$ cat src/rtl/ret_addr_stack_pkg.sv
// Shared constants and operation decode for the return-address stack.
// The CPU-wide address width and default stack depth live here.
package ret_addr_stack_pkg;

    localparam int RAS_ADDR_W = 19;
    localparam int RAS_DEPTH  = 16;

    typedef enum logic [1:0] {
        OP_NONE    = 2'd0,
        OP_PUSH    = 2'd1,
        OP_POP     = 2'd2,
        OP_REPLACE = 2'd3
    } ras_op_e;

    // CALL+RET in one cycle rewrites the top in place, unless the stack is
    // empty, in which case it degrades to a plain push.
    function automatic ras_op_e ras_decode(input logic do_push,
                                           input logic do_pop,
                                           input logic is_empty);
        ras_op_e op;
        op = OP_NONE;
        if (do_push && do_pop && !is_empty) begin
            op = OP_REPLACE;
        end else if (do_push) begin
            op = OP_PUSH;
        end else if (do_pop) begin
            op = OP_POP;
        end
        return op;
    endfunction

endpackage

$ cat src/rtl/ret_addr_stack_mem.sv
// Entry storage: DEPTH x ADDR_W registers, one synchronous write port and
// one asynchronous read port. Contents are intentionally not reset.
module ras_mem
    import ret_addr_stack_pkg::*;
#(
    parameter int ADDR_W = RAS_ADDR_W,
    parameter int DEPTH  = RAS_DEPTH,
    localparam int PTR_W = $clog2(DEPTH)
) (
    input  logic              clk,
    input  logic              we_i,
    input  logic [PTR_W-1:0]  waddr_i,
    input  logic [ADDR_W-1:0] wdata_i,
    input  logic [PTR_W-1:0]  raddr_i,
    output logic [ADDR_W-1:0] rdata_o
);

    logic [ADDR_W-1:0] mem_q [DEPTH];

    always_ff @(posedge clk) begin
        if (we_i) begin
            mem_q[waddr_i] <= wdata_i;
        end
    end

    assign rdata_o = mem_q[raddr_i];

endmodule

$ cat src/rtl/ret_addr_stack.sv
// Circular LIFO of CALL return addresses with a combinational top-of-stack
// read for zero-latency RET redirect, occupancy, and sticky error flags.
module ret_addr_stack
    import ret_addr_stack_pkg::*;
#(
    parameter int ADDR_W = RAS_ADDR_W,
    parameter int DEPTH  = RAS_DEPTH,
    localparam int PTR_W = $clog2(DEPTH),
    localparam int CNT_W = $clog2(DEPTH) + 1
) (
    input  logic              clk,
    input  logic              rst,
    input  logic              push,
    input  logic              pop,
    input  logic              stall,
    input  logic [ADDR_W-1:0] push_addr,
    input  logic              clr_err,
    output logic [ADDR_W-1:0] top_addr,
    output logic              empty,
    output logic              full,
    output logic [CNT_W-1:0]  count,
    output logic              overflow,
    output logic              underflow
);

    logic [PTR_W-1:0]  sp_q, sp_d;
    logic [PTR_W-1:0]  sp_m1;
    logic [CNT_W-1:0]  count_q, count_d;
    logic              ovf_q, ovf_d;
    logic              unf_q, unf_d;

    logic              do_push, do_pop;
    logic              is_empty, is_full;
    ras_op_e           op;

    logic              we;
    logic [PTR_W-1:0]  waddr;
    logic              ovf_evt, unf_evt;
    logic [ADDR_W-1:0] rdata;

    assign do_push  = push & ~stall;
    assign do_pop   = pop & ~stall;
    assign is_empty = (count_q == '0);
    assign is_full  = (count_q == CNT_W'(DEPTH));
    assign sp_m1    = sp_q - PTR_W'(1);
    assign op       = ras_decode(do_push, do_pop, is_empty);

    always_comb begin
        sp_d    = sp_q;
        count_d = count_q;
        we      = 1'b0;
        waddr   = sp_q;
        ovf_evt = 1'b0;
        unf_evt = 1'b0;
        unique case (op)
            OP_PUSH: begin
                we    = 1'b1;
                waddr = sp_q;
                sp_d  = sp_q + PTR_W'(1);
                // When full the write lands on the oldest slot, dropping it.
                if (is_full) begin
                    ovf_evt = 1'b1;
                end else begin
                    count_d = count_q + CNT_W'(1);
                end
                // Only reachable with a pop when the stack was empty.
                unf_evt = do_pop;
            end
            OP_POP: begin
                if (is_empty) begin
                    unf_evt = 1'b1;
                end else begin
                    sp_d    = sp_m1;
                    count_d = count_q - CNT_W'(1);
                end
            end
            OP_REPLACE: begin
                we    = 1'b1;
                waddr = sp_m1;
            end
            default: begin
            end
        endcase
    end

    // A new error event wins over a simultaneous clear.
    assign ovf_d = (ovf_q & ~clr_err) | ovf_evt;
    assign unf_d = (unf_q & ~clr_err) | unf_evt;

    always_ff @(posedge clk or posedge rst) begin
        if (rst) begin
            sp_q    <= '0;
            count_q <= '0;
            ovf_q   <= 1'b0;
            unf_q   <= 1'b0;
        end else begin
            sp_q    <= sp_d;
            count_q <= count_d;
            ovf_q   <= ovf_d;
            unf_q   <= unf_d;
        end
    end

    ras_mem #(
        .ADDR_W (ADDR_W),
        .DEPTH  (DEPTH)
    ) u_mem (
        .clk     (clk),
        .we_i    (we),
        .waddr_i (waddr),
        .wdata_i (push_addr),
        .raddr_i (sp_m1),
        .rdata_o (rdata)
    );

    assign top_addr  = is_empty ? '0 : rdata;
    assign empty     = is_empty;
    assign full      = is_full;
    assign count     = count_q;
    assign overflow  = ovf_q;
    assign underflow = unf_q;

endmodule

$ cat config.mk
export PLATFORM = ihp-sg13g2
export DESIGN_NAME = ret_addr_stack
export DESIGN_NICKNAME = d
export VERILOG_FILES = /design/src/rtl/ret_addr_stack_pkg.sv /design/src/rtl/ret_addr_stack_mem.sv /design/src/rtl/ret_addr_stack.sv
export SDC_FILE = /design/constraint.sdc
export NUM_CORES = 1
export LEC_CHECK = 0
export ABC_AREA = 1
export CAP_MARGIN = 20
export CORE_MARGIN = 18
export CORE_UTILIZATION = 60
export DETAILED_ROUTE_END_ITERATION = 16
export DONT_BUFFER_PORTS = 1
export PLACE_DENSITY = 0.79
export SYNTH_ARGS = -nofsm -noshare
export SYNTH_HDL_FRONTEND = slang
export SYNTH_SLANG_ARGS = --single-unit
$ cat constraint.sdc
create_clock -name clk -period 3.7 [get_ports clk]
set_input_delay 0.74 -clock clk [delete_from_list [all_inputs] [get_ports clk]]
set_output_delay 0.74 -clock clk [all_outputs]
set_load 0.02 [all_outputs]
$ cat ihp-sg13g2_excerpts/config.mk
# Some lines of ihp-sg13g2/config.mk
# The design's config.mk overrides what is set with ?=.
export DONT_USE_CELLS += \
sg13g2_lgcp_1 \
sg13g2_sighold \
sg13g2_slgcp_1 \
sg13g2_dfrbp_2
export IO_PLACER_V ?= Metal2
export IO_PLACER_H ?= Metal3
export MIN_ROUTING_LAYER    ?= Metal2
export MAX_ROUTING_LAYER    ?= Metal5
$ cat ihp-sg13g2_excerpts/tech.lef
# Some lines of ihp-sg13g2/lef/sg13g2_tech.lef
LAYER Metal2
  TYPE ROUTING ;
  DIRECTION VERTICAL ;
  PITCH 0.48 ;
  WIDTH 0.20 ;
END Metal2
LAYER Metal3
  TYPE ROUTING ;
  DIRECTION HORIZONTAL ;
  PITCH 0.42 ;
  WIDTH 0.20 ;
END Metal3
LAYER Metal4
  TYPE ROUTING ;
  DIRECTION VERTICAL ;
  PITCH 0.48 ;
  WIDTH 0.20 ;
END Metal4
LAYER Metal5
  TYPE ROUTING ;
  DIRECTION HORIZONTAL ;
  PITCH 0.42 ;
  WIDTH 0.20 ;
END Metal5
# Some lines of ihp-sg13g2/lef/sg13g2_stdcell.lef
SITE CoreSite
  CLASS CORE ;
  SIZE 0.48 BY 3.78 ;
END CoreSite
$ cat ihp-sg13g2_excerpts/setRC.tcl
# Some lines of ihp-sg13g2/setRC.tcl
# Resistance in kohm and capacitance in pF, per um of wire. Final timing uses extracted values instead.
set_layer_rc -layer Metal2 -resistance 2.53519E-03 -capacitance 1.69121E-04
set_layer_rc -layer Metal3 -resistance 1.54329E-03 -capacitance 1.82832E-04
set_layer_rc -layer Metal4 -resistance 6.31424E-04 -capacitance 1.66454E-04
set_layer_rc -layer Metal5 -resistance 6.84051E-04 -capacitance 8.57431E-05
set_wire_rc -signal -resistance 2.07259E-03 -capacitance 1.73072E-04
set_wire_rc -clock -resistance 2.48603E-03 -capacitance 1.44812E-04
$ cat ihp-sg13g2_excerpts/cells.lib
/* Parts of the Liberty data used for synthesis and timing (excerpt, values as in the source).
   Cells: for some kinds of gate, the type with the most total area after synthesis of the first
   run. It also covers part of the worst setup path after layout of the first run. Delay tables are
   given for some arcs of that path. Where several tables fit an arc's edges, the slowest sets its
   delay; tables that set no delay on this path are left out. Further tables are examples, with
   their first few index points only. Everything else is left out. */
/* ihp-sg13g2/lib/sg13g2_stdcell_typ_1p20V_25C.lib */
library (sg13g2_stdcell_typ_1p20V_25C) {
  delay_model : table_lookup;
  capacitive_load_unit (1,pf);
  leakage_power_unit : "1pW";
  time_unit : "1ns";
  voltage_unit : "1V";
  nom_temperature : 25;
  nom_voltage : 1.2;
  operating_conditions (sg13g2_stdcell_typ_1p20V_25C) {
    process : 1;
    temperature : 25;
    voltage : 1.2;
  }
  lu_table_template (TIMING_DELAY_7x7ds1) {
    variable_1 : input_net_transition;
    variable_2 : total_output_net_capacitance;
  }
  power_lut_template (passive_POWER_7x1ds1) {
    variable_1 : input_transition_time;
  }
  cell (sg13g2_a22oi_1) {
    area : 10.8486;
    cell_leakage_power : 138.865;
    pin (Y) {
      direction : "output";
      function : "!((A1*A2)+(B1*B2))";
      max_capacitance : 0.3;
      timing () {
        related_pin : "A2";
        timing_sense : negative_unate;
        timing_type : combinational;
        when : "(A1 * B1)";
        cell_fall (TIMING_DELAY_7x7ds1) {
          index_1 ("0.0186, 0.0966, 0.174, 0.3294, 0.6408, 1.263, 2.5074");
          index_2 ("0.001, 0.0234, 0.039, 0.0648, 0.108, 0.18, 0.3");
          values ( \
            "0.0483823, 0.143352, 0.207556, 0.313234, 0.489833, 0.783476, 1.27286", \
            "0.0785711, 0.180684, 0.24529, 0.35105, 0.527692, 0.821877, 1.31111", \
            "0.0991092, 0.213344, 0.280313, 0.387183, 0.563914, 0.857796, 1.34772", \
            "0.128457, 0.267354, 0.341973, 0.455268, 0.635353, 0.929886, 1.41931", \
            "0.169431, 0.35269, 0.443231, 0.572798, 0.768603, 1.07312, 1.56514", \
            "0.22376, 0.479604, 0.596449, 0.759849, 0.99071, 1.33081, 1.84813", \
            "0.296955, 0.653392, 0.818748, 1.03711, 1.3335, 1.7479, 2.33821" \
          );
        }
      }
    }
    pin (A1) {
      direction : "input";
      capacitance : 0.00310361;
    }
    pin (A2) {
      direction : "input";
      capacitance : 0.00309569;
    }
    pin (B1) {
      direction : "input";
      capacitance : 0.00303787;
    }
    pin (B2) {
      direction : "input";
      capacitance : 0.00301539;
    }
  }
  cell (sg13g2_buf_1) {
    area : 7.2576;
    pin (X) {
      direction : "output";
      function : "A";
      max_capacitance : 0.3;
      timing () {
        related_pin : "A";
        timing_sense : positive_unate;
        timing_type : combinational;
        cell_rise (TIMING_DELAY_7x7ds1) {
          index_1 ("0.0186, 0.0966, 0.174, 0.3294, 0.6408, 1.263, 2.5074");
          index_2 ("0.001, 0.0234, 0.039, 0.0648, 0.108, 0.18, 0.3");
          values ( \
            "0.0497009, 0.115315, 0.158891, 0.230819, 0.350969, 0.551218, 0.884669", \
            "0.0829743, 0.149228, 0.192875, 0.26469, 0.385024, 0.585176, 0.91895", \
            "0.103788, 0.170779, 0.214343, 0.286279, 0.406452, 0.606907, 0.940268", \
            "0.132908, 0.202704, 0.246186, 0.317797, 0.437829, 0.63809, 0.971759", \
            "0.172056, 0.249008, 0.292117, 0.363637, 0.483223, 0.683356, 1.01661", \
            "0.224761, 0.315172, 0.358203, 0.429152, 0.5489, 0.747993, 1.08054", \
            "0.295565, 0.406667, 0.45348, 0.525325, 0.64542, 0.845755, 1.1786" \
          );
        }
      }
    }
    pin (A) {
      direction : "input";
      capacitance : 0.00226339;
    }
  }
  cell (sg13g2_buf_2) {
    area : 9.072;
    cell_leakage_power : 181.545;
    pin (X) {
      direction : "output";
      function : "A";
      max_capacitance : 0.6;
    }
    pin (A) {
      direction : "input";
      capacitance : 0.00261926;
    }
  }
  cell (sg13g2_dfrbpq_1) {
    area : 48.9888;
    cell_leakage_power : 510.516;
    pin (Q) {
      direction : "output";
      function : "IQ";
      max_capacitance : 0.3;
    }
    pin (CLK) {
      direction : "input";
      capacitance : 0.00276968;
      internal_power () {
        rise_power (passive_POWER_7x1ds1) {
          index_1 ("0.0186, 0.0966");
          values ( \
            "0.0110468, 0.0106605" \
          );
        }
      }
    }
    pin (D) {
      direction : "input";
      capacitance : 0.00141962;
    }
    pin (RESET_B) {
      direction : "input";
      capacitance : 0.00508666;
    }
    ff (IQ,IQN) {
      clear : "RESET_B'";
      clocked_on : "CLK";
      next_state : "D";
    }
  }
  cell (sg13g2_nand2_1) {
    area : 7.2576;
    cell_leakage_power : 81.2456;
    pin (Y) {
      direction : "output";
      function : "!(A*B)";
      max_capacitance : 0.3;
    }
    pin (A) {
      direction : "input";
      capacitance : 0.00288593;
    }
    pin (B) {
      direction : "input";
      capacitance : 0.00297812;
    }
  }
  cell (sg13g2_nand3_1) {
    area : 9.072;
    pin (Y) {
      direction : "output";
      function : "!(A*B*C)";
      max_capacitance : 0.3;
      timing () {
        related_pin : "B";
        timing_sense : negative_unate;
        timing_type : combinational;
        cell_fall (TIMING_DELAY_7x7ds1) {
          index_1 ("0.0186, 0.0966, 0.174, 0.3294, 0.6408, 1.263, 2.5074");
          index_2 ("0.001, 0.0234, 0.039, 0.0648, 0.108, 0.18, 0.3");
          values ( \
            "0.0533148, 0.188643, 0.281644, 0.435409, 0.692412, 1.12095, 1.83511", \
            "0.0793009, 0.223065, 0.316535, 0.470481, 0.727995, 1.15692, 1.87092", \
            "0.0964369, 0.254611, 0.349713, 0.504202, 0.761771, 1.19054, 1.9057", \
            "0.119542, 0.308527, 0.411013, 0.569884, 0.82877, 1.25777, 1.97299", \
            "0.151558, 0.395689, 0.514605, 0.689952, 0.960926, 1.39386, 2.10871", \
            "0.19783, 0.52577, 0.675432, 0.886294, 1.19177, 1.65365, 2.38264", \
            "0.268195, 0.709684, 0.911292, 1.18024, 1.55747, 2.09096, 2.88425" \
          );
        }
      }
    }
    pin (A) {
      direction : "input";
      capacitance : 0.00287977;
    }
    pin (B) {
      direction : "input";
      capacitance : 0.00300949;
    }
    pin (C) {
      direction : "input";
      capacitance : 0.00297917;
    }
  }
  cell (sg13g2_o21ai_1) {
    area : 9.072;
    cell_leakage_power : 126.64;
    pin (Y) {
      direction : "output";
      function : "!((A1+A2)*B1)";
      max_capacitance : 0.3;
    }
    pin (A1) {
      direction : "input";
      capacitance : 0.00337155;
    }
    pin (A2) {
      direction : "input";
      capacitance : 0.0033406;
    }
    pin (B1) {
      direction : "input";
      capacitance : 0.00320963;
    }
  }
}
Word-level counts from Yosys, hierarchy flattened
Memories as Yosys holds them, arrays and structs flattened.
Cells that the tools add are included.
{"block": "totals", "n_memories": 1, "elab_cells": 48, "out_inout_bits": 28, "ramBits": 304, "reg_bits": 11}
{"name": "u_mem.mem_q", "depth": 16, "width": 19, "rd": 1, "rd_ports_with_merged_regs": 0, "wr": 1, "line_no": "ret_addr_stack_mem.sv:18", "source": "logic [ADDR_W-1:0] mem_q [DEPTH];"}
{"block": "op_classes", "bitwise_logic": 8, "mux": 17, "reduce_logical": 8, "eq_ne": 6, "addsub": 4}
{"operator": "19-bit 2-to-1 mux", "n": 1}
{"operator": "5-bit 2-to-1 mux", "n": 2}
{"operator": "5-bit case mux with 2 select lines", "n": 1}
{"operator": "4-bit 2-to-1 mux", "n": 2}
{"operator": "4-bit case mux with 2 select lines", "n": 1}
{"operator": "1-bit 2-to-1 mux", "n": 6}
{"operator": "2-bit 2-to-1 mux", "n": 3}
{"operator": "5-bit by 1-bit adder with 5-bit output, second input constant", "n": 1}
{"operator": "5-bit == test, second input constant", "n": 1}
{"operator": "5-bit logical NOT", "n": 1}
{"operator": "5-bit by 1-bit subtractor with 5-bit output, second input constant", "n": 1}
{"operator": "4-bit by 1-bit adder with 4-bit output, second input constant", "n": 1}
{"operator": "1-bit AND", "n": 4}
{"operator": "2-bit == test, second input constant", "n": 2}
{"operator": "2-bit != test, second input constant", "n": 2}
{"operator": "4-bit by 1-bit subtractor with 4-bit output, second input constant", "n": 1}
{"operator": "3-bit AND reduction", "n": 1}
{"operator": "2-bit by 1-bit == test with 1-bit output, second input constant", "n": 1}
{"operator": "1-bit logical AND", "n": 2}
{"operator": "1-bit NOT", "n": 2}
{"operator": "1-bit bitwise OR", "n": 2}
{"operator": "1-bit case mux with 2 select lines", "n": 1}
{"operator": "2-bit AND reduction", "n": 1}
{"operator": "2-bit nonzero test", "n": 1}
{"operator": "2 further kinds", "n": 2}

Logic depth before layout (Yosys ltp)
Gate-level depths: netlist of the first run.
{"block": "logic_depth", "ltp_word": 10, "depth_mapped": 16}

Hierarchy
A second synthesis of the first run with hierarchy kept.
{"block": "unflattened", "cells_unflattened": 1930, "area_unflattened_um2": 29079.4}
{"module": "ras_mem", "cells_each": 1805, "n_inst": 1, "area_each_um2": 27535.3}
{"module": "ret_addr_stack", "cells_each": 125, "n_inst": 1, "area_each_um2": 1544.1}

Worst setup path after synthesis of the first run
OpenSTA, ideal clock, no wires.
{"block": "synth_timing", "path_kind": "reg-to-output", "start": "register sp_q[0]", "end": "output top_addr[13]", "n_path_buf": 4, "path_stages_with_launch": 11, "t_required_ns": 2.960, "setup_slack_ns": 1.743, "arrival_time_ns": 1.217, "cell_sequence": "dfrbpq_1 buf_2 nand2_1 buf_2 inv_1 buf_2 buf_1 a22oi_1 a21oi_1 nor2_1 nor3_1"}
{"block": "synth_between", "elab_chain_cells": 3}
{"element": "start, declared", "line_no": "ret_addr_stack.sv:26", "source": "logic [PTR_W-1:0] sp_q, sp_d;"}
{"element": "start signal, assigned", "line_no": "ret_addr_stack.sv:97", "source": "sp_q <= sp_d;"}
{"element": "4-bit by 1-bit subtractor with 4-bit output", "line_no": "ret_addr_stack.sv:45", "source": "assign sp_m1 = sp_q - PTR_W'(1);"}
{"element": "memory 16 x 19 bit"}
{"element": "19-bit 2-to-1 mux", "line_no": "ret_addr_stack.sv:116", "source": "assign top_addr = is_empty ? '0 : rdata;"}
{"element": "end, declared", "line_no": "ret_addr_stack.sv:18", "source": "output logic [ADDR_W-1:0] top_addr,"}
No other way between the ends.

Final worst setup path of the first run
{"block": "layout_timing", "start": "register sp_q[1]", "end": "output top_addr[15]"}
Same word-level chain as after synthesis.

Cells and area after synthesis of the first run, for the excerpt's cell types
{"cell_type": "dfrbpq_1", "n": 315, "area_um2": 15431.5}
{"cell_type": "nand2_1", "n": 673, "area_um2": 4884.4}
{"cell_type": "nand3_1", "n": 358, "area_um2": 3247.8}
{"cell_type": "a22oi_1", "n": 114, "area_um2": 1236.7}
{"cell_type": "o21ai_1", "n": 92, "area_um2": 834.6}
{"cell_type": "buf_2", "n": 87, "area_um2": 789.3}
{"cell_type": "buf_1", "n": 52, "area_um2": 377.4}
{"cell_type": "other types (19)", "n": 292, "area_um2": 3142.5}
{"cell_type": "all cells", "n": 1983, "area_um2": 29944.2}

Slew, load and delay along the final worst setup path of the first run
Loads are pin plus wire capacitance. Wire resistance can move a delay away from a plain table lookup.
{"block": "layout_path_start", "path_kind": "reg-to-output", "launch_clock_arrival_ns": 0.3054}
{"cell_type": "dfrbpq_1", "arc": "CLK->Q", "edge_in_out": "rise->rise", "input_wire_delay_ns": 0.0000, "in_slew_ns": 0.0256, "fanout": 2, "load_cap_pF": 0.0135, "arc_delay_ns": 0.1962, "out_arrival_ns": 0.5016}
{"cell_type": "buf_1", "arc": "A->X", "edge_in_out": "rise->rise", "input_wire_delay_ns": 0.0000, "in_slew_ns": 0.0636, "fanout": 8, "load_cap_pF": 0.0489, "arc_delay_ns": 0.2056, "out_arrival_ns": 0.7072}
{"cell_type": "buf_1", "arc": "A->X", "edge_in_out": "rise->rise", "input_wire_delay_ns": 0.0008, "in_slew_ns": 0.2038, "fanout": 8, "load_cap_pF": 0.0423, "arc_delay_ns": 0.2291, "out_arrival_ns": 0.9371}
{"cell_type": "buf_1", "arc": "A->X", "edge_in_out": "rise->rise", "input_wire_delay_ns": 0.0001, "in_slew_ns": 0.1780, "fanout": 6, "load_cap_pF": 0.0276, "arc_delay_ns": 0.1832, "out_arrival_ns": 1.1204}
{"cell_type": "nand2_1", "arc": "A->Y", "edge_in_out": "rise->fall", "input_wire_delay_ns": 0.0002, "in_slew_ns": 0.1193, "fanout": 2, "load_cap_pF": 0.0127, "arc_delay_ns": 0.1191, "out_arrival_ns": 1.2398}
{"cell_type": "inv_1", "arc": "A->Y", "edge_in_out": "fall->rise", "input_wire_delay_ns": 0.0002, "in_slew_ns": 0.1064, "fanout": 7, "load_cap_pF": 0.0446, "arc_delay_ns": 0.1922, "out_arrival_ns": 1.4322}
{"cell_type": "buf_1", "arc": "A->X", "edge_in_out": "rise->rise", "input_wire_delay_ns": 0.0008, "in_slew_ns": 0.1884, "fanout": 8, "load_cap_pF": 0.0388, "arc_delay_ns": 0.2164, "out_arrival_ns": 1.6494}
{"cell_type": "buf_1", "arc": "A->X", "edge_in_out": "rise->rise", "input_wire_delay_ns": 0.0008, "in_slew_ns": 0.1640, "fanout": 8, "load_cap_pF": 0.0550, "arc_delay_ns": 0.2554, "out_arrival_ns": 1.9056}
{"cell_type": "buf_1", "arc": "A->X", "edge_in_out": "rise->rise", "input_wire_delay_ns": 0.0014, "in_slew_ns": 0.2284, "fanout": 8, "load_cap_pF": 0.0430, "arc_delay_ns": 0.2362, "out_arrival_ns": 2.1432}
{"cell_type": "a22oi_1", "arc": "A2->Y", "edge_in_out": "rise->fall", "input_wire_delay_ns": 0.0001, "in_slew_ns": 0.1805, "fanout": 1, "load_cap_pF": 0.0066, "arc_delay_ns": 0.1293, "out_arrival_ns": 2.2726}
{"cell_type": "nand2_1", "arc": "A->Y", "edge_in_out": "fall->rise", "input_wire_delay_ns": 0.0001, "in_slew_ns": 0.0831, "fanout": 1, "load_cap_pF": 0.0036, "arc_delay_ns": 0.0496, "out_arrival_ns": 2.3223}
{"cell_type": "nand3_1", "arc": "B->Y", "edge_in_out": "rise->fall", "input_wire_delay_ns": 0.0000, "in_slew_ns": 0.0380, "fanout": 1, "load_cap_pF": 0.0050, "arc_delay_ns": 0.0841, "out_arrival_ns": 2.4064}
{"cell_type": "a21oi_1", "arc": "A1->Y", "edge_in_out": "fall->rise", "input_wire_delay_ns": 0.0000, "in_slew_ns": 0.0778, "fanout": 1, "load_cap_pF": 0.0049, "arc_delay_ns": 0.0902, "out_arrival_ns": 2.4966}
{"cell_type": "buf_2", "arc": "A->X", "edge_in_out": "rise->rise", "input_wire_delay_ns": 0.0000, "in_slew_ns": 0.0981, "fanout": 1, "load_cap_pF": 0.0256, "arc_delay_ns": 0.1319, "out_arrival_ns": 2.6286}
{"block": "layout_capture", "arrival_time_ns": 2.6292, "t_required_ns": 2.9600, "setup_slack_ns": 0.3308}

==> results.json, run 1 <==
{
  "clock_path_buffers": 3,
  "grt_max_degree": 17,
  "grt_pass1_wl_um": 104100,
  "start_util": 0.6133,
  "final.min_clock_period_ps": 3369,
  "cts_tree": "done",
  "tightest_slew_ps": 451.0,
  "cp_max_fo": 8,
  "gp_congestion": 0.4810,
  "ant_nets": 0,
  "end_kind": "primary output",
  "fin_crit_sh": 0.9106,
  "cts_resized": 0,
  "skew_ps": 9.566,
  "port_buffers": 0,
  "grt_usage": 0.1317,
  "rows": 58,
  "die_x_um": 259.4,
  "crit_top_cell": "buf_1",
  "synth_warnings": 1,
  "dpl_cell_area_um2": 31660,
  "ir_drop_v": 0.01441,
  "avgSynthCellArea_um2": 15.10,
  "root_buffer": "buf_8",
  "p_leak_nw": 1127,
  "antenna_found_initial": 0,
  "slowest_delay_ps": 260,
  "core_um2": 48830,
  "worstPathArrival_ps": 2630,
  "drive_above_1_share": 0.05243,
  "critPathTopFamily": "buffers and inverters",
  "pin_count": 53,
  "synth_seq_area_share": 0.5153,
  "design_area_um2": 33740,
  "final_hold_viol_count": 0,
  "worstHoldPathType": "flip-flop to flip-flop",
  "via_per_inst": 6.218,
  "timing.rr.start": "sp_q[0]",
  "firstDrtPassIters": 5,
  "critical-path-slowest-cell": "buf_1",
  "area_growth_pct": 12.64,
  "min_from": "u_mem.mem_q[5][14]",
  "synth_cell_types": 26,
  "required_ps": 2960,
  "routedWlPerCell_um": 29.07,
  "slew_headroom": 0.8201,
  "num_tap_cells": 0,
  "setup_slack_ps": 330.8,
  "setup_violations": 0,
  "clk_latency_ps": 310,
  "dpl.hpwl_um": 50980,
  "wl_um": 68760,
  "fanout_violations": 0,
  "syn-cell-area_um2": 29950,
  "n_antenna_cell": 0,
  "path_buf_inv": 8,
  "vias": 14710,
  "rsz0062_at_grt": "no",
  "htreeDepth": 3,
  "maxCapViolations": 0,
  "drc_errors": 0,
  "crit_type": "flip-flop to primary output",
  "max_freq_mhz": 296.8,
  "pre_cts_slack_ps": 767.4,
  "grt_pass1_vias": 14310,
  "hold_ws_ps": 285.0,
  "setup_tns_ps": 0,
  "path_clk_slew_ps": 30,
  "die_h_um": 259.4,
  "final_util": 0.6909,
  "start_kind": "flip-flop",
  "grt.overflow.total": 0,
  "clkSinkCount": 315,
  "cp-startpoint": "sp_q[1]",
  "cts_buffers": 49,
  "crit_chain": "buf_1, buf_1, buf_1, nand2_1, inv_1, buf_1, buf_1, buf_1, a22oi_1, nand2_1, nand3_1, a21oi_1, buf_2",
  "syn_inst": 1983,
  "outcome": "complete, no violations",
  "drv_slew": 0,
  "synth-seq-cells": 315,
  "cts_setup_buffers": 0,
  "cts_hold_buf": 0,
  "fin_nets": 2391,
  "dieArea_um2": 67300,
  "first_iter_violations": 1130,
  "cellPowerDensity_nw_per_um2": 434.9,
  "synthFlopType": "dfrbpq_1"
}
flip-flops by register name, summed over array words and instances, names as in the netlist:
register / count
count: 5
overflow: 1
sp_q: 4
u_mem.mem_q: 304
underflow: 1
synth_stat cells (30+ instances only):
library cell | count | share of area
a22oi_1 | 114 | 0.041
buf_1 | 52 | 0.013
buf_2 | 87 | 0.026
buf_4 | 42 | 0.020
dfrbpq_1 | 315 | 0.52
inv_1 | 30 | 0.0055
nand2_1 | 673 | 0.16
nand2_2 | 50 | 0.018
nand2b_1 | 44 | 0.013
nand3_1 | 358 | 0.11
nor2_1 | 42 | 0.010
o21ai_1 | 92 | 0.028
path summary, 6_finish.rpt:
check	to	slack, ps	depth (start not counted)
hold reg to reg	u_mem.mem_q[5][14]	280	2
hold / removal	u_mem.mem_q[5][14]	280	2
max in group asynchronous	sp_q[1]	2700	2
setup / recovery	top_addr[15]	330	13
setup reg to reg	u_mem.mem_q[9][5]	790	14
min in group asynchronous	count[4]	760	1
routing by layer:
layer / routed length, um / vias to the layer above / GRT usage / part of all wire
Metal1: - / 7266 / - / -
Metal2: 32450 / 6709 / 0.3157 / 0.47
Metal3: 31390 / 708 / 0.2163 / 0.46
Metal4: 4704 / 22 / 0.005152 / 0.068
Metal5: 219 / - / 0.0004547 / 0.0032
area by class of cell:
class                      instances  area (um2)
clock buffer                      50        2072
fill                            2332       15090
inverter                          33       188.7
multi-input combinational       1434       12100
sequential                       315       15430
tie                              304        2206
timing repair buffer             229        1740
tightest hold or removal path, delay by kind of cell, from the launching register on:
kind / cells / cell delay, ps
DFF: 1 / 180
and+or+nand+nor: 2 / 80
cells in the final DEF (no fill, tap or decap), types with 15 or more instances in the layout:
cell        n
nand2_2    50
buf_16     41
nand2_1   673
nand3_1   358
nor2_1     42
a22oi_1   114
inv_1      30
buf_2      16
nand2b_1   44
buf_1     210
a21oi_1    24
nor2b_1    15
tiehi     304
o21ai_1    92
dfrbpq_1  315
power breakdown:
group	switching (mW)	internal (mW)
clock network	0.982	1.78
logic	3.08	1.59
registers	0.574	6.67
logic make-up (layout without fill, tap and decap cells):
logic type                Yosys count  in the layout  share of synthesized area
and+or+nand+nor                  1189           1189                     0.3204
DFF                               315            315                     0.5153
AOI/OAI and AO/OA                 234            234                    0.07814
buffers and inverters             233            312                    0.08059
xor gates and xnor gates           11             11                   0.005332
other                               1            304                  0.0002424
stage by stage:
stage / instances / total power, mW
final: 2365 / 14.67
after floorplan: 2286 / 10.30
after detailed placement: 2315 / 11.80
after CTS: 2365 / 14.58
after global routing: 2365 / 15.34
after global placement: 2315 / 11.67
Power figures use the tool's default switching activity.
==> inputs of run 2 (changes only) <==
--- a/config.mk
+++ b/config.mk
@@ -9,8 +9,10 @@
 export CAP_MARGIN = 20
 export CORE_MARGIN = 18
 export CORE_UTILIZATION = 60
+export CTS_BUF_LIST = sg13g2_buf_4 sg13g2_buf_8 sg13g2_buf_16
 export DETAILED_ROUTE_END_ITERATION = 16
 export DONT_BUFFER_PORTS = 1
+export MAX_ROUTING_LAYER = Metal4
 export PLACE_DENSITY = 0.79
 export SYNTH_ARGS = -nofsm -noshare
 export SYNTH_HDL_FRONTEND = slang
==> constraint.sdc (replaced) <==
create_clock -name clk -period 3.7 [get_ports clk]
set_input_delay 0.185 -clock clk [delete_from_list [all_inputs] [get_ports clk]]
set_output_delay 0.185 -clock clk [all_outputs]
set_load 0.02 [all_outputs]
==> results.json, run 2 (synthesis results as in run 1) <==
{
  "regMostFlops": "u_mem.mem_q",
  "crit_path_end": "u_mem.mem_q[5][6]",
  "routedWlPerCell_um": 32.47,
  "start_util": 0.6133,
  "layout_commonest_cell": "nand2_1",
  "setup_tns_ps": 0,
  "switchingPower_mw": 4.838,
  "max_freq_mhz": 359.7,
  "register_area_um2": 15430,
  "rsz0062_at_grt": "no",
  "timing.rr.start": "count[0]",
  "cp_max_fo": 8,
  "final.min_clock_period_ps": 2780,
  "required_ps": 3890,
  "largest_reg_flops": 304,
  "clkSinkCount": 315,
  "gp_congestion": 0.5890,
  "cts_resized": 0,
  "n_antenna_cell": 0,
  "cts_setup_buffers": 0,
  "clock_path_buffers": 3,
  "ant_nets": 0,
  "first_iter_violations": 1647,
  "ir_drop_v": 0.007701,
  "cellPowerDensity_nw_per_um2": 423.8,
  "worst_r2r_path_depth": 11,
  "worstPathArrival_ps": 2970,
  "fin_nets": 2452,
  "crit_top_cell": "nand2_1",
  "reg2reg_slack_ps": 920,
  "power.share.combinational": 0.315,
  "grt_pass1_vias": 14910,
  "p_clk_frac": 0.191,
  "setup_violations": 0,
  "root_buffer": "buf_8",
  "grt_usage": 0.1997,
  "path_clk_slew_ps": 30,
  "fanout_violations": 0,
  "via_per_inst": 6.476,
  "drc_errors": 0,
  "pre_cts_slack_ps": 1089,
  "crit_type": "flip-flop to flip-flop",
  "die_h_um": 259.4,
  "core_um2": 48830,
  "drive_above_1_share": 0.04328,
  "dpl_cell_area_um2": 31440,
  "tightest_slew_ps": 570.4,
  "wl_metal4_um": 7419,
  "mostFrequentLayoutCells": "nand2_1, nand3_1, dfrbpq_1",
  "grt.overflow.total": 0,
  "slew_headroom": 0.7725,
  "start_kind": "flip-flop",
  "htreeDepth": 3,
  "pin_count": 53,
  "drv_slew": 0,
  "slowest_delay_ps": 550,
  "stdcell_count": 2426,
  "wl_metal2_um": 34760,
  "wl_um": 78770,
  "dr_wl_metal3_um": 36590,
  "critical-path-slowest-cell": "nand2_1",
  "dpl.hpwl_um": 52980,
  "num_tap_cells": 0,
  "antenna_found_initial": 0,
  "multi_input_area_um2": 12100,
  "skew_ps": 9.758,
  "firstDrtPassIters": 5,
  "dieArea_um2": 67300,
  "grt_pass1_wl_um": 113000,
  "cts_buffers": 49,
  "final_util": 0.7106,
  "clk_latency_ps": 320,
  "die_x_um": 259.4,
  "area_growth_pct": 15.86,
  "maxCapViolations": 0,
  "cp-startpoint": "count[0]",
  "switching_share": 0.3290,
  "failed_checks": "negative hold slack",
  "grt_max_degree": 17,
  "design_area_um2": 34700,
  "p_int_mw": 9.865,
  "port_buffers": 0,
  "top_layer": "Metal4",
  "final_hold_viol_count": 10,
  "rows": 58,
  "reg2reg_to": "u_mem.mem_q[5][6]",
  "fin_crit_sh": 0.7513,
  "end_kind": "flip-flop",
  "min_from": "push_addr[14]",
  "p_leak_nw": 1082,
  "setup_slack_ps": 920.3,
  "hold_ws_ps": -7.312,
  "dp_cells": 2295,
  "cts_tree": "done",
  "seqPwrFrac": 0.494,
  "outcome": "finished with violations",
  "crit_chain": "nor2_1, nand3_1, nand2_2, xnor2_1, nand2_1, nor2_1, buf_1, nand2_1, buf_1, nand2_1, nand2_1",
  "worstHoldPathType": "input port to flip-flop",
  "vias": 15710,
  "fill_cells": 2290
}
## run 2: changes by cell type in the layout (fill, tap and decap cells not counted), sizes merged
cell	previous run	this run
dlygate4sd3	0	66
buf	279	274
## run 2: worst min-delay path by stage
stage,end,slack [ps],depth (start not counted)
global route,u_mem.mem_q[8][14],0.5,2
detailed placement,overflow,270,1
floorplan,u_mem.mem_q[13][18],260,2
finish,u_mem.mem_q[8][14],-7,2
global placement,overflow,270,1
CTS,u_mem.mem_q[11][8],0.08,2
## run 2: critical path: cells and delay by family (launching register included)
kind / cells / cell delay [ps]
simple gates: 8 / 1660
xor+xnor: 1 / 120
buf+inv: 2 / 600
flops: 1 / 260
## run 2: routing by layer
layer	vias to the layer above	GRT usage
Metal1	7373	-
Metal2	7267	0.3445
Metal3	1071	0.2348
Metal4	0	0.01005
Metal5	-	-
## run 2: final cells by class
type                    count  area share
clock buffers              50     0.05972
flip-flops and latches    315      0.4447
inverters                  33    0.005438
tie cells                 304     0.06358
repair buffers            290     0.07791
multi-input cells        1434      0.3486
## run 2: power groups by stage
stage               Sequential [mW]  Clock [mW]  Combinational, mW
floorplan                      7.07           0               3.23
global placement               7.23           0               4.25
detailed placement             7.27           0               4.35
CTS                            7.23        2.78               4.44
global route                   7.34        2.89               5.01
finish                         7.26        2.81               4.64
## run 2: what timing repair did
item,4_1_cts,5_1_grt
hold buffers,48,18
setup endpoints to repair,0,0
endpoints found under the hold margin,141,24
## run 2: through the flow
| step | hold WS [ps] | total power [mW] |
|---|---|---|
| after floorplan | 263.1 | 10.30 |
| after global placement | 272.1 | 11.47 |
| after detailed placement | 271.1 | 11.62 |
| after CTS | 0.07747 | 14.46 |
| after global routing | 0.5465 | 15.25 |
| final | -7.312 | 14.70 |
==> inputs of run 3 (changes only) <==
--- a/config.mk
+++ b/config.mk
@@ -8,7 +8,7 @@
 export ABC_AREA = 1
 export CAP_MARGIN = 20
 export CORE_MARGIN = 18
-export CORE_UTILIZATION = 60
+export CORE_UTILIZATION = 57
 export CTS_BUF_LIST = sg13g2_buf_4 sg13g2_buf_8 sg13g2_buf_16
 export DETAILED_ROUTE_END_ITERATION = 16
 export DONT_BUFFER_PORTS = 1
==> constraint.sdc (replaced) <==
create_clock -name clk -period 2.4 [get_ports clk]
set_input_delay 0.12 -clock clk [delete_from_list [all_inputs] [get_ports clk]]
set_output_delay 0.12 -clock clk [all_outputs]
set_load 0.02 [all_outputs]
==> results.json, run 3 (synthesis results as in run 1) <==
{
  "outcome": "complete, no violations",
  "drive_above_1_share": 0.06387,
  "layout_commonest_cell": "nand2_1",
  "routedWlPerCell_um": 29.13,
  "wl_metal2_um": 33770,
  "p_leak_nw": 1265,
  "path_clk_slew_ps": 30,
  "start_util": 0.5767,
  "cts_setup_buffers": 0,
  "firstDrtPassIters": 5,
  "grt_usage": 0.1797,
  "grt_max_degree": 17,
  "setup_tns_ps": 0,
  "final.min_clock_period_ps": 2266,
  "wl_metal4_um": 6063,
  "first_iter_violations": 1298,
  "drc_errors": 0,
  "cp-startpoint": "sp_q[1]",
  "hold_ws_ps": 58.28,
  "rows": 60,
  "regMostFlops": "u_mem.mem_q",
  "grt_pass1_vias": 14510,
  "dieArea_um2": 70340,
  "cp_max_fo": 8,
  "required_ps": 2280,
  "antenna_found_initial": 0,
  "n_antenna_cell": 0,
  "worstPathArrival_ps": 2150,
  "tightest_slew_ps": 415.2,
  "fill_cells": 2547,
  "maxCapViolations": 0,
  "end_kind": "primary output",
  "port_buffers": 0,
  "pre_cts_slack_ps": 259.6,
  "fin_nets": 2484,
  "num_tap_cells": 0,
  "ant_nets": 0,
  "root_buffer": "buf_8",
  "die_x_um": 265.2,
  "pin_count": 53,
  "setup_slack_ps": 134.1,
  "grt.overflow.total": 0,
  "cellPowerDensity_nw_per_um2": 663.4,
  "reg2reg_slack_ps": 220,
  "start_kind": "flip-flop",
  "grt_pass1_wl_um": 106200,
  "largest_reg_flops": 304,
  "clock_path_buffers": 3,
  "worstHoldPathType": "input port to asynchronous set/reset pin",
  "rsz0062_at_grt": "no",
  "max_freq_mhz": 441.3,
  "area_growth_pct": 16.03,
  "cts_tree": "done",
  "fanout_violations": 0,
  "clk_latency_ps": 310,
  "setup_violations": 0,
  "wl_um": 71610,
  "mostFrequentLayoutCells": "nand2_1, nand3_1, dfrbpq_1",
  "reg2reg_to": "u_mem.mem_q[14][5]",
  "cts_buffers": 49,
  "gp_congestion": 0.5941,
  "core_um2": 51930,
  "crit_type": "flip-flop to primary output",
  "dpl.hpwl_um": 52220,
  "clkSinkCount": 315,
  "die_h_um": 265.2,
  "skew_ps": 8.626,
  "fin_crit_sh": 0.9441,
  "drv_slew": 0,
  "htreeDepth": 3,
  "via_per_inst": 6.215,
  "worst_r2r_path_depth": 11,
  "dr_wl_metal3_um": 31770,
  "top_layer": "Metal4",
  "final_hold_viol_count": 0,
  "ir_drop_v": 0.02627,
  "vias": 15280,
  "timing.rr.start": "count[0]",
  "slew_headroom": 0.8344
}
run 3: worst max-delay path by stage:
stage,to,slack [ps],cells past startpoint
floorplan,u_mem.mem_q[1][17],970,14
global placement,u_mem.mem_q[10][5],290,10
detailed placement,u_mem.mem_q[10][5],260,10
CTS,top_addr[11],30,11
global route,top_addr[0],3,10
finish,top_addr[0],130,10
run 3: cell type report:
| type | count | area, um2 | area share |
|---|---|---|---|
| clock buffer | 50 | 2072 | 0.05963 |
| inverter | 33 | 188.7 | 0.005430 |
| multi-input combinational | 1434 | 12100 | 0.3481 |
| sequential | 315 | 15430 | 0.4441 |
| tie | 304 | 2206 | 0.06349 |
| timing repair buffer | 322 | 2754 | 0.07926 |
run 3: metal layers:
layer   GRT usage  vias to the layer above
Metal1          -                     7433
Metal2     0.3186                     7012
Metal3     0.2061                      832
Metal4   0.007540                        0
Metal5          -                        -
run 3: stage by stage:
step	std cells	total power, mW	area (um2)	util
after floorplan	2286	15.88	32150	-
after global placement	2346	18.27	32010	0.6165
after detailed placement	2346	18.50	32010	0.6165
after CTS	2418	22.84	34440	0.6633
after global routing	2458	24.06	34750	0.6692
final	2458	23.05	34750	0.6692
run 3: report_power, final:
group          internal (mW)  switching [mW]
Sequential              10.3           0.894
Clock                   2.75            1.54
Combinational           2.68            4.92
run 3: worst max-delay path, stage by stage (launching register included):
cell      delay, ps
dfrbpq_1        210
buf_1           220
nand2_1         190
inv_1           150
buf_1           220
buf_1           250
a22oi_1         110
nand3_1          90
nand3_1         120
a21oi_1         120
buf_2           140
run 3: repair_timing:
item,in CTS,in global routing
hold buffers,22,0
endpoints found under the setup margin,0,14
gates resized for setup,0,8
hold endpoints to repair,305,0
